### src/rtl/debounce_channel.sv
// One debounced input: shift-register history with hysteresis, edge pulses,
// and an optional long-press / auto-repeat counter. State moves only on tick.
module debounce_channel #(
    parameter int HIST_LEN     = 8,
    parameter int HOLD_TICKS   = 500,
    parameter int REPEAT_TICKS = 100
) (
    input  logic clk,
    input  logic reset,
    input  logic tick,
    input  logic sync_in,
    output logic debounced,
    output logic rise,
    output logic fall,
    output logic held
);

    // The oldest sample only matters after the shift, so it is never stored.
    logic [HIST_LEN-2:0] hist;
    logic [HIST_LEN-1:0] next_hist;
    logic                set_now, clr_now;

    assign next_hist = {hist, sync_in};
    assign set_now   = tick && (&next_hist) && !debounced;
    assign clr_now   = tick && (~|next_hist) && debounced;

    always_ff @(posedge clk or posedge reset) begin
        if (reset) begin
            hist      <= '0;
            debounced <= 1'b0;
            rise      <= 1'b0;
            fall      <= 1'b0;
        end else begin
            rise <= set_now;
            fall <= clr_now;
            if (tick)
                hist <= next_hist[HIST_LEN-2:0];
            if (set_now)
                debounced <= 1'b1;
            else if (clr_now)
                debounced <= 1'b0;
        end
    end

    generate
        if (HOLD_TICKS == 0) begin : g_no_hold
            assign held = 1'b0;
        end else begin : g_hold
            localparam int MAX_T = (HOLD_TICKS > REPEAT_TICKS) ? HOLD_TICKS : REPEAT_TICKS;
            localparam int CW    = $clog2(MAX_T + 1);
            localparam logic [CW-1:0] HOLD_V   = CW'(HOLD_TICKS);
            // A repeat period no shorter than the hold time restarts from zero.
            localparam logic [CW-1:0] RELOAD_V =
                CW'((REPEAT_TICKS < HOLD_TICKS) ? (HOLD_TICKS - REPEAT_TICKS) : 0);

            logic [CW-1:0] cnt, cnt_inc;
            assign cnt_inc = cnt + 1'b1;

            always_ff @(posedge clk or posedge reset) begin
                if (reset) begin
                    cnt  <= '0;
                    held <= 1'b0;
                end else begin
                    held <= 1'b0;
                    if (tick) begin
                        if (!debounced || clr_now) begin
                            cnt <= '0;
                        end else if (!(REPEAT_TICKS == 0 && cnt == HOLD_V)) begin
                            if (cnt_inc == HOLD_V) begin
                                held <= 1'b1;
                                cnt  <= (REPEAT_TICKS == 0) ? HOLD_V : RELOAD_V;
                            end else begin
                                cnt <= cnt_inc;
                            end
                        end
                    end
                end
            end
        end
    endgenerate

endmodule

### src/rtl/debounce_multi.sv
// Multi-channel button conditioner: per-channel 2-flop synchronisers and a
// shared sample prescaler feeding an array of debounce_channel instances.
module debounce_multi #(
    parameter int CHANNELS     = 4,
    parameter int HIST_LEN     = 8,
    parameter int PRESCALE     = 1000,
    parameter int HOLD_TICKS   = 500,
    parameter int REPEAT_TICKS = 100
) (
    input  logic                clk,
    input  logic                reset,
    input  logic [CHANNELS-1:0] buttons,
    output logic [CHANNELS-1:0] debounced,
    output logic [CHANNELS-1:0] rise,
    output logic [CHANNELS-1:0] fall,
    output logic [CHANNELS-1:0] held
);

    localparam int PW = (PRESCALE > 1) ? $clog2(PRESCALE) : 1;
    localparam logic [PW-1:0] PMAX = PW'(PRESCALE - 1);

    logic [PW-1:0]       pcnt;
    logic                tick;
    logic [CHANNELS-1:0] sync1, sync2;

    // With PRESCALE=1 the counter is stuck at 0 and tick is always high.
    assign tick = (pcnt == PMAX);

    always_ff @(posedge clk or posedge reset) begin
        if (reset) begin
            pcnt  <= '0;
            sync1 <= '0;
            sync2 <= '0;
        end else begin
            pcnt  <= tick ? '0 : pcnt + 1'b1;
            sync1 <= buttons;
            sync2 <= sync1;
        end
    end

    generate
        for (genvar i = 0; i < CHANNELS; i++) begin : g_ch
            debounce_channel #(
                .HIST_LEN    (HIST_LEN),
                .HOLD_TICKS  (HOLD_TICKS),
                .REPEAT_TICKS(REPEAT_TICKS)
            ) u_ch (
                .clk      (clk),
                .reset    (reset),
                .tick     (tick),
                .sync_in  (sync2[i]),
                .debounced(debounced[i]),
                .rise     (rise[i]),
                .fall     (fall[i]),
                .held     (held[i])
            );
        end
    endgenerate

endmodule

### config.mk
export PLATFORM = ihp-sg13g2
export DESIGN_NAME = debounce_multi
export DESIGN_NICKNAME = d
export VERILOG_FILES = /design/src/rtl/debounce_channel.sv /design/src/rtl/debounce_multi.sv
export SDC_FILE = /design/constraint.sdc
export NUM_CORES = 1
export LEC_CHECK = 0
export BUFFER_PORTS_ARGS = -buffer_cell sg13g2_buf_2
export CORE_UTILIZATION = 60
export DETAILED_ROUTE_END_ITERATION = 7
export PLACE_DENSITY = 0.81
export SYNTH_ARGS = -nofsm -noshare
export SYNTH_HDL_FRONTEND = slang
export SYNTH_SLANG_ARGS = --single-unit
### constraint.sdc
create_clock -name clk -period 2.7 [get_ports clk]
set_clock_uncertainty 0.05 [all_clocks]
set_input_delay 0.27 -clock clk [delete_from_list [all_inputs] [get_ports clk]]
set_output_delay 0.27 -clock clk [all_outputs]
set_load 0.005 [all_outputs]
==> flow_summary.json, run 1 <==
{
  "crit_path_start": "pcnt[6]$_DFF_PP0_",
  "failed_checks": "fanout limit",
  "vias_per_cell": 6.76,
  "setup_violations": 0,
  "syn_nets": 451,
  "fin_crit_ps": 1820,
  "crit_path_frequent_cell": "buf_1",
  "drive_gt1_share_pct": 10.4,
  "coreArea_sq_um": 13900,
  "wl_metal2_mm": 6.64,
  "whs_path_depth": 0,
  "dieArea_sq_um": 23900,
  "end_kind": "flop",
  "yosysTopAreaCellShare_pct": 55.8,
  "peakVddDrop_mv": 4.21,
  "cp.arrival_ps": 1980,
  "r2r_cells": 8,
  "io_buffers": 21,
  "min_from": "sync1[1]$_DFF_PP0_",
  "run_status": "finished with violations",
  "ys_seq_elements": 98,
  "crit_fanout": 8,
  "dp_hpwl_mm": 8.45,
  "synth_ff_type": "dfrbpq_1",
  "critPathMaxStageDelay_ps": 320,
  "critPathSlowestCell": "or4_1",
  "cp_top_family": "simple AND/OR/NAND/NOR gates",
  "synthDistinctLibCells": 33,
  "clockRootBuffer": "buf_4",
  "drv_cap": 0,
  "routed-wl-metal3_mm": 4.71,
  "synth.avg_cell_area_sq_um": 19.3,
  "fin_crit_sh_pct": 67.5,
  "cts_tree": "built",
  "synth.area.top_cells": "dfrbpq_1, mux2_1, o21ai_1",
  "via_count": 3327,
  "grt_use_total_pct": 7.13,
  "fillers": 632,
  "crit_chain": "nand4_1 > or4_1 > buf_1 > buf_1 > buf_1 > nor3_1 > a21oi_1 > o21ai_1",
  "crit_type": "reg -> reg",
  "reg2reg_to": "g_ch[3].u_ch.g_hold.cnt[3]$_DFFE_PP0P_",
  "ios": 22,
  "grt_start_max_net_pins": 17,
  "fin_util_pct": 65.2,
  "insertion_delay_ps": 340,
  "gp_congestion": 0.473,
  "drt_iter0_markers": 226,
  "mostFrequentLayoutCells": "dfrbpq_1, o21ai_1, nand2_1, buf_1, mux2_1",
  "powerDensity_nw_per_um2": 309,
  "ff2ff_setup_slack_ps": 880,
  "ant_nets": 0,
  "synth_warnings": 1,
  "well_tap_count": 0,
  "area_growth_pct": 5.72,
  "relSlewSlack_pct": 86.5,
  "crit_required_ps": 2860,
  "grt_pass1_vias": 3362,
  "hold_viol_final": 0,
  "diodes": 0,
  "max_freq_mhz": 549,
  "die_y_um": 155,
  "numCtsBuffers": 17,
  "dr_wl_metal4_um": 276,
  "drt_pass1_iterations": 4,
  "die_x_um": 155,
  "overflow": 0,
  "drv_fanout": 1,
  "num_rows": 31,
  "fin_tns_setup_ps": 0,
  "wl_per_cell_um": 23.6,
  "route.detailed.drc": 0,
  "worstMarginPinSlew_ps": 338,
  "grt_antenna_before_repair": 0,
  "r2r_start": "pcnt[6]$_DFF_PP0_",
  "grt_pass1_wl_mm": 20.3,
  "hold_class": "reg -> reg",
  "hold_end": "sync2[1]$_DFF_PP0_",
  "place_area_sq_um": 8550,
  "final_common_cell": "dfrbpq_1",
  "clock-sinks": 98,
  "post_cts_resized": 0,
  "leakagePower_nw": 360,
  "clk_pin_slew_ps": 40,
  "final_area_sq_um": 9090,
  "syn-cell-area_sq_um": 8600,
  "worst_setup_path_start_kind": "flop",
  "netlist.top_cell.by_area": "dfrbpq_1",
  "crit_buf_inv": 3,
  "wl_mm": 11.6,
  "finalNetCount": 486,
  "yosysSeqAreaShare_pct": 55.8,
  "slew_viol_final": 0,
  "rsz0062_at_grt": "false",
  "start_util_pct": 61.6,
  "cts_max_level": 4,
  "syn_inst": 445,
  "ctsLongestPathBuffers": 2
}
-- cell type report --
cell class                      instances  area [sq um]  share of cell area [%]
Sequential cell                        98          4800                    52.8
Multi-Input combinational cell        289          3230                    35.6
Timing Repair Buffer                   60           510                    5.61
Clock buffer                           17           392                    4.31
Clock inverter                         14          76.2                   0.838
Inverter                               14          76.2                   0.838
-- metrics by stage --
stage / worst slack (ps) / hold WS [ps] / power [mW] / cells
floorplan: 484 / 134 / 2.00 / 445
detailed placement: 914 / 134 / 2.01 / 457
CTS: 895 / 145 / 2.83 / 492
global placement: 995 / 134 / 2.01 / 457
global route: 664 / 148 / 2.89 / 492
finish: 878 / 144 / 2.81 / 492
-- metal layers --
| layer | GRT usage, % | vias to the layer above | share of wire, % |
|---|---|---|---|
| Metal1 | - | 1725 | - |
| Metal2 | 19.5 | 1537 | 57 |
| Metal3 | 10.1 | 65 | 41 |
| Metal4 | 0.0764 | 0 | 2.4 |
| Metal5 | 0 | - | 0 |
-- state kept, by name (all words and copies together) (netlist names) --
register,count
g_ch.u_ch.debounced,4
g_ch.u_ch.fall,4
g_ch.u_ch.g_hold.cnt,36
g_ch.u_ch.held,4
g_ch.u_ch.hist,28
g_ch.u_ch.rise,4
pcnt,10
sync1,4
sync2,4
-- cells by family after synthesis --
kind of cell | after synthesis | share of synthesized area (%)
DFF | 98 | 55.8
buffers and inverters | 58 | 6.54
xor gates and xnor gates | 7 | 1.18
muxes | 31 | 6.54
AOI/OAI and AO/OA | 79 | 9.26
and+or+nand+nor | 172 | 20.6
-- worst max path at each step --
stage / to / slack, ps / depth (start not counted)
floorplan: g_ch[0].u_ch.debounced$_DFFE_PP0P_ / 480 / 1
global placement: g_ch[3].u_ch.g_hold.cnt[3]$_DFFE_PP0P_ / 990 / 8
detailed placement: g_ch[3].u_ch.g_hold.cnt[3]$_DFFE_PP0P_ / 910 / 8
CTS: g_ch[3].u_ch.g_hold.cnt[3]$_DFFE_PP0P_ / 900 / 8
global route: g_ch[3].u_ch.g_hold.cnt[3]$_DFFE_PP0P_ / 660 / 8
finish: g_ch[3].u_ch.g_hold.cnt[3]$_DFFE_PP0P_ / 880 / 8
-- where the power goes --
group,total [mW],internal [mW],switching [mW]
clock network,0.819,0.463,0.356
registers,1.96,1.96,0.00178
logic,0.0307,0.00915,0.0215
total,2.81,2.43,0.380
-- synthesized netlist by cell type, types with 2 or more instances --
cell type,instances
a21o_1,18
a21oi_1,19
a22oi_1,2
and2_1,6
and3_1,5
and4_1,8
buf_1,27
buf_2,6
buf_4,5
buf_8,5
dfrbpq_1,98
inv_1,14
mux2_1,31
nand2_1,38
nand2b_1,10
nand3_1,18
nand3b_1,2
nand4_1,15
nor2_1,16
nor2b_1,2
nor3_1,19
nor4_1,3
nor4_2,11
o21ai_1,38
or2_1,3
or3_1,8
or4_1,7
xnor2_1,3
xor2_1,4
-- worst register-to-register path, stage by stage (launching register included) --
cell	delay (ps)
dfrbpq_1	210
nand4_1	270
or4_1	320
buf_1	180
buf_1	210
buf_1	190
nor3_1	130
a21oi_1	60
o21ai_1	80
-- repair_timing --
item,CTS,global route
hold buffers,4,0
endpoints found under the hold margin,4,0
setup buffers,0,0
Power figures use the tool's default switching activity.
==> run 2, diff against run 1 <==
--- a/config.mk
+++ b/config.mk
@@ -5,6 +5,7 @@
 export SDC_FILE = /design/constraint.sdc
 export NUM_CORES = 1
 export LEC_CHECK = 0
+export ABC_AREA = 1
 export BUFFER_PORTS_ARGS = -buffer_cell sg13g2_buf_2
 export CORE_UTILIZATION = 60
 export DETAILED_ROUTE_END_ITERATION = 7
==> constraint.sdc (replaced) <==
create_clock -name clk -period 1.8 [get_ports clk]
set_clock_uncertainty 0.05 [all_clocks]
set_input_delay 0.18 -clock clk [delete_from_list [all_inputs] [get_ports clk]]
set_output_delay 0.18 -clock clk [all_outputs]
set_load 0.005 [all_outputs]
==> run 2 against run 1 <==
Against the previous run: the run still ends with fanout limit unresolved; largest cell class unchanged; final area is 1.6% higher; total power rose by 50%; via count is 6.6% higher; critical endpoint is now g_ch[0].u_ch.hist[3]$_DFFE_PP0P_; combinational power grew 48%; critical path type unchanged.
==> flow_summary.json, run 2 <==
{
  "ctsLongestPathBuffers": 2,
  "clk_pin_slew_ps": 40,
  "ys_seq_elements": 98,
  "fin_util_pct": 66.2,
  "end_kind": "flop",
  "drv_cap": 0,
  "die_x_um": 155,
  "hold_class": "in -> async",
  "crit_required_ps": 1950,
  "crit_fanout": 8,
  "failed_checks": "fanout limit",
  "die_y_um": 155,
  "reg2reg_to": "g_ch[0].u_ch.hist[3]$_DFFE_PP0P_",
  "clockRootBuffer": "buf_4",
  "critPathSlowestCell": "dfrbpq_1",
  "cts_max_level": 4,
  "crit_chain": "nand2_2 > nor2b_2 > nand3_1 > buf_1 > buf_1 > buf_1 > buf_1 > o21ai_1",
  "num_rows": 31,
  "synth_commonest_cells": "dfrbpq_1, nand2_1, nor2_1",
  "peakVddDrop_mv": 22.4,
  "cts_tree": "built",
  "powerDensity_nw_per_um2": 457,
  "insertion_delay_ps": 340,
  "syn_nets": 522,
  "largest_register_ffs": 36,
  "crit_path_frequent_cell": "buf_1",
  "grt_antenna_before_repair": 0,
  "overflow": 0,
  "finalNetCount": 573,
  "fillers": 666,
  "grt_use_total_pct": 7.38,
  "r2r_cells": 8,
  "synthMuxAreaShare_pct": 1.06,
  "fin_tns_setup_ps": 0,
  "rsz0062_at_grt": "false",
  "drv_fanout": 1,
  "yosysTopAreaCellShare_pct": 55.9,
  "drt_iter0_markers": 292,
  "fin_crit_ps": 1470,
  "ios": 22,
  "io_buffers": 21,
  "synth_xor_area_share_pct": 2.03,
  "ant_nets": 0,
  "synth_ff_type": "dfrbpq_1",
  "synth.avg_cell_area_sq_um": 16.7,
  "worstMarginPinSlew_ps": 238,
  "crit_type": "reg -> reg",
  "yosysMostFrequentCell": "dfrbpq_1",
  "synth_comb_area_leader": "simple AND/OR/NAND/NOR gates",
  "hold_viol_final": 0,
  "gp_congestion": 0.487,
  "start_util_pct": 61.6,
  "setup_violations": 0,
  "yosysSeqAreaShare_pct": 55.9,
  "syn-cell-area_sq_um": 8590,
  "relSlewSlack_pct": 90.5,
  "run_status": "finished with violations",
  "post_cts_resized": 0,
  "regMostFlops": "g_ch.u_ch.g_hold.cnt",
  "drive_gt1_share_pct": 13.5,
  "well_tap_count": 0,
  "worst_setup_path_start_kind": "flop",
  "leakagePower_nw": 342,
  "clock-sinks": 98,
  "grt_pass1_vias": 3604,
  "grt_start_max_net_pins": 17,
  "vias_per_cell": 6.13,
  "synth-compound-area-share_pct": 5.15,
  "synth_warnings": 1,
  "netlist.top_cell.by_area": "dfrbpq_1",
  "dieArea_sq_um": 23900,
  "cp.arrival_ps": 1620,
  "max_freq_mhz": 680,
  "route.detailed.drc": 0,
  "ff2ff_setup_slack_ps": 330,
  "wl_mm": 12.2,
  "dp_slack_ps": 343,
  "cts_setup_buffers": 0,
  "synthDistinctLibCells": 35,
  "final_common_cell": "dfrbpq_1",
  "synth.area.top_cells": "dfrbpq_1, nand2_1, nor2_1",
  "fin_ws_ps": 330,
  "reg_top3": "g_ch.u_ch.g_hold.cnt: 36 flops, g_ch.u_ch.hist: 28 flops, pcnt: 10 flops",
  "coreArea_sq_um": 13900,
  "r2r_start": "pcnt[0]$_DFF_PP0_",
  "via_count": 3547,
  "slew_viol_final": 0,
  "wl_per_cell_um": 21.0,
  "area_growth_pct": 7.41,
  "dp_hpwl_mm": 9.29,
  "hold_buffers": 4,
  "diodes": 0,
  "mostFrequentLayoutCells": "dfrbpq_1, nand2_1, inv_1, nor2_1, nand3_1",
  "fin_crit_sh_pct": 81.7,
  "grt_pass1_wl_mm": 20.9,
  "numCtsBuffers": 17,
  "drt_pass1_iterations": 4,
  "syn_inst": 516,
  "synth-simple-area-share_pct": 28.5,
  "critPathMaxStageDelay_ps": 210
}
run 2: cell types whose count changed in the layout (fill, tap and decap cells not counted), moves of 12 or more:
cell     previous run  this run
inv_1              28        62
a21o_1             18         0
nand2_1            38        72
nor2_1             16        55
nand3_1            18        36
mux2_1             31         5
nor3_1             19        34
o21ai_1            38        26
run 2: worst max-delay path by stage:
| stage | start | end | slack (ps) | depth (start not counted) |
|---|---|---|---|---|
| 2_1_floorplan | reset | g_ch[0].u_ch.debounced$_DFFE_PP0P_ | 510 | 1 |
| 3_3_place_gp | pcnt[0]$_DFF_PP0_ | g_ch[2].u_ch.fall$_DFF_PP0_ | 400 | 8 |
| 3_5_place_dp | pcnt[0]$_DFF_PP0_ | g_ch[0].u_ch.hist[3]$_DFFE_PP0P_ | 340 | 8 |
| 4_1_cts | pcnt[0]$_DFF_PP0_ | g_ch[0].u_ch.hist[3]$_DFFE_PP0P_ | 320 | 8 |
| 5_1_grt | pcnt[0]$_DFF_PP0_ | g_ch[2].u_ch.g_hold.cnt[4]$_DFFE_PP0P_ | 170 | 9 |
| 6_report | pcnt[0]$_DFF_PP0_ | g_ch[0].u_ch.hist[3]$_DFFE_PP0P_ | 330 | 8 |
run 2: worst max-delay path: cells and delay by family, from the launching register on:
| family | cells | cell delay [ps] |
|---|---|---|
| buffers and inverters | 4 | 630 |
| and+or+nand+nor | 3 | 330 |
| DFF | 1 | 210 |
| AOI/OAI and AO/OA | 1 | 110 |
run 2: per-stage QoR:
stage                     total power, mW  cells  instance area [sq um]  hold WS [ps]
after floorplan                      2.99    516                   8600           134
after global placement               3.01    544                   8700           134
after detailed placement             3.01    544                   8700           136
after CTS                            4.24    579                   9230          46.0
after global routing                 4.33    579                   9230          33.4
final                                4.22    579                   9230          54.3
run 2: per-layer routing:
metal   up-vias  wire [um]  track usage [%]
Metal1     1874          -                -
Metal2     1580       6680             19.3
Metal3       91       5110             11.1
Metal4        2        383           0.0764
Metal5        -          0                0
run 2: cells by family after synthesis:
group | Yosys count
AOI/OAI and AO/OA | 47
xor gates and xnor gates | 12
buffers and inverters | 80
DFF | 98
muxes | 5
and+or+nand+nor | 274
run 2: power by group:
group	switching [mW]	internal (mW)
sequential	0.00326	2.93
combinational	0.0309	0.0145
clock	0.543	0.694
run 2: final cells by class:
class	instances	area (sq um)	share of cell area, %
Clock buffer	17	392	4.25
Clock inverter	14	76.2	0.825
Inverter	52	294	3.18
Multi-Input combinational cell	338	3160	34.2
Sequential cell	98	4800	52.0
Timing Repair Buffer	60	513	5.56
==> run 3, diff against run 2 <==
--- a/config.mk
+++ b/config.mk
@@ -5,11 +5,11 @@
 export SDC_FILE = /design/constraint.sdc
 export NUM_CORES = 1
 export LEC_CHECK = 0
-export ABC_AREA = 1
+export ABC_AREA = 0
 export BUFFER_PORTS_ARGS = -buffer_cell sg13g2_buf_2
-export CORE_UTILIZATION = 60
+export CORE_UTILIZATION = 54
 export DETAILED_ROUTE_END_ITERATION = 7
-export PLACE_DENSITY = 0.81
+export PLACE_DENSITY = 0.77
 export SYNTH_ARGS = -nofsm -noshare
 export SYNTH_HDL_FRONTEND = slang
 export SYNTH_SLANG_ARGS = --single-unit
==> constraint.sdc (replaced) <==
create_clock -name clk -period 1.3 [get_ports clk]
set_clock_uncertainty 0.05 [all_clocks]
set_input_delay 0.13 -clock clk [delete_from_list [all_inputs] [get_ports clk]]
set_output_delay 0.13 -clock clk [all_outputs]
set_load 0.005 [all_outputs]
==> run 3 against run 2 <==
Against the previous run: the run ends with fanout limit, setup timing unresolved; sequential power rose by 38%; flip-flop and latch count did not move; first-iteration DRC count fell by 21%; clock power rose by 38%; cell count fell by 7.3%; register-to-register slack got worse by 350 ps; total power rose by 39%; combinational power rose by 51%; utilization fell by 4.0 points; critical path depth did not move.
==> flow_summary.json, run 3 (same netlist as run 1, synthesis figures left out) <==
{
  "insertion_delay_ps": 330,
  "end_kind": "flop",
  "grt_use_total_pct": 6.82,
  "cp.arrival_ps": 1470,
  "ant_nets": 0,
  "num_rows": 33,
  "run_status": "finished with violations",
  "drt_pass1_iterations": 4,
  "worst_setup_path_start_kind": "flop",
  "final_common_cell": "dfrbpq_1",
  "drv_cap": 0,
  "r2r_start": "pcnt[8]$_DFF_PP0_",
  "slew_viol_final": 0,
  "hold_viol_final": 0,
  "largest_register_ffs": 36,
  "peakVddDrop_mv": 7.16,
  "clock-sinks": 98,
  "crit_fanout": 8,
  "seq_area_sq_um": 4800,
  "die_x_um": 161,
  "ctsLongestPathBuffers": 2,
  "cts_max_level": 4,
  "wl_metal2_mm": 7.19,
  "io_buffers": 21,
  "clk_pin_slew_ps": 40,
  "drive_gt1_share_pct": 17.7,
  "finalNetCount": 531,
  "hold_class": "in -> async",
  "die_y_um": 161,
  "fin_crit_ps": 1320,
  "ff2ff_setup_slack_ps": -20,
  "multi_input_area_sq_um": 3310,
  "grt_start_max_net_pins": 17,
  "numCtsBuffers": 17,
  "fin_ws_ps": -15.6,
  "routed-wl-metal3_mm": 5.36,
  "area_growth_pct": 13.4,
  "final_area_sq_um": 9750,
  "drt_iter0_markers": 232,
  "crit_cells": 8,
  "fin_crit_sh_pct": 101,
  "r2r_cells": 8,
  "grt_pass1_vias": 3523,
  "drv_fanout": 1,
  "wl_mm": 12.9,
  "critPathMaxStageDelay_ps": 190,
  "reg2reg_to": "g_ch[1].u_ch.g_hold.cnt[7]$_DFFE_PP0P_",
  "crit_chain": "nand4_1 > buf_4 > or4_1 > buf_4 > buf_2 > nor2_2 > nand3_1 > o21ai_1",
  "rsz0062_at_grt": "true",
  "clockRootBuffer": "buf_4",
  "dr_wl_metal4_um": 317,
  "crit_required_ps": 1460,
  "max_freq_mhz": 760,
  "powerDensity_nw_per_um2": 600,
  "relSlewSlack_pct": 86.9,
  "mostFrequentLayoutCells": "dfrbpq_1, buf_1, o21ai_1, nand2_1, buf_2",
  "totalPowerFinal_mw": 5.85,
  "via_count": 3592,
  "fin_cells": 537,
  "leakagePower_nw": 436,
  "wl_per_cell_um": 24.0,
  "setup_violations": 6,
  "start_util_pct": 54.8,
  "reg_top3": "g_ch.u_ch.g_hold.cnt: 36 flops, g_ch.u_ch.hist: 28 flops, pcnt: 10 flops",
  "critPathSlowestCell": "or4_1",
  "diodes": 0,
  "route.detailed.drc": 0,
  "route.top_layer_used": "Metal5",
  "gp_congestion": 0.465,
  "dp_hpwl_mm": 8.96,
  "vias_per_cell": 6.69,
  "grt_pass1_wl_mm": 21.3,
  "failed_checks": "fanout limit, setup timing",
  "crit_buf_inv": 3,
  "dp.cells": 485,
  "ios": 22,
  "grt_antenna_before_repair": 0,
  "worstMarginPinSlew_ps": 328,
  "coreArea_sq_um": 15700,
  "well_tap_count": 0,
  "cts_tree": "built",
  "place_area_sq_um": 8830,
  "dieArea_sq_um": 26000,
  "crit_path_frequent_cell": "buf_4",
  "overflow": 0,
  "cp_top_family": "simple AND/OR/NAND/NOR gates",
  "crit_type": "reg -> reg",
  "regMostFlops": "g_ch.u_ch.g_hold.cnt",
  "fillers": 747,
  "fin_tns_setup_ps": -46.4
}
==> run 3: through the flow <==
stage | setup slack (ps) | util, % | hold slack [ps]
global placement | -8.83 | 56.3 | 134
CTS | -15.6 | 60.3 | 120
detailed placement | -82.7 | 56.3 | 134
finish | -15.6 | 62.1 | 124
floorplan | 48.3 | - | 112
global route | -114 | 62.1 | 127
==> run 3: area by class of cell <==
| type | instances | share of cell area [%] |
|---|---|---|
| Clock buffer | 17 | 4.02 |
| Clock inverter | 14 | 0.782 |
| Inverter | 14 | 0.800 |
| Multi-Input combinational cell | 289 | 33.9 |
| Sequential cell | 98 | 49.3 |
| Timing Repair Buffer | 105 | 11.2 |
==> run 3: power by group <==
part | internal (mW) | switching [mW]
Sequential | 4.06 | 0.00351
Combinational | 0.0223 | 0.0465
Clock | 0.961 | 0.754
==> run 3: worst max path at each step <==
stage	from	end	slack (ps)
2_1_floorplan	pcnt[6]$_DFF_PP0_	g_ch[1].u_ch.g_hold.cnt[2]$_DFFE_PP0P_	50
3_3_place_gp	pcnt[8]$_DFF_PP0_	g_ch[1].u_ch.hist[3]$_DFFE_PP0P_	-9
3_5_place_dp	pcnt[5]$_DFF_PP0_	g_ch[0].u_ch.hist[0]$_DFFE_PP0P_	-80
4_1_cts	pcnt[7]$_DFF_PP0_	g_ch[3].u_ch.g_hold.cnt[5]$_DFFE_PP0P_	-20
5_1_grt	pcnt[8]$_DFF_PP0_	g_ch[3].u_ch.g_hold.cnt[6]$_DFFE_PP0P_	-110
6_report	pcnt[8]$_DFF_PP0_	g_ch[1].u_ch.g_hold.cnt[7]$_DFFE_PP0P_	-20
==> run 3: routing by layer <==
| layer | GRT usage (%) | vias to the layer above |
|---|---|---|
| Metal5 | 0 | - |
| Metal4 | 0.0524 | 3 |
| Metal3 | 10.4 | 82 |
| Metal2 | 17.6 | 1688 |
| Metal1 | - | 1819 |
==> run 3: worst register-to-register path: stages (launching register included) <==
cell      delay, ps
dfrbpq_1        180
nand4_1         120
buf_4           110
or4_1           190
buf_4           120
buf_2           120
nor2_2          100
nand3_1         100
o21ai_1          90
==> run 3: repair_timing <==
item                                    CTS  global route
endpoints found under the setup margin   35            46
hold endpoints to repair                  4             0
hold buffers                              4             0
resized for setup                         8            32
pin swaps                                 6            21
setup buffers                             6            11
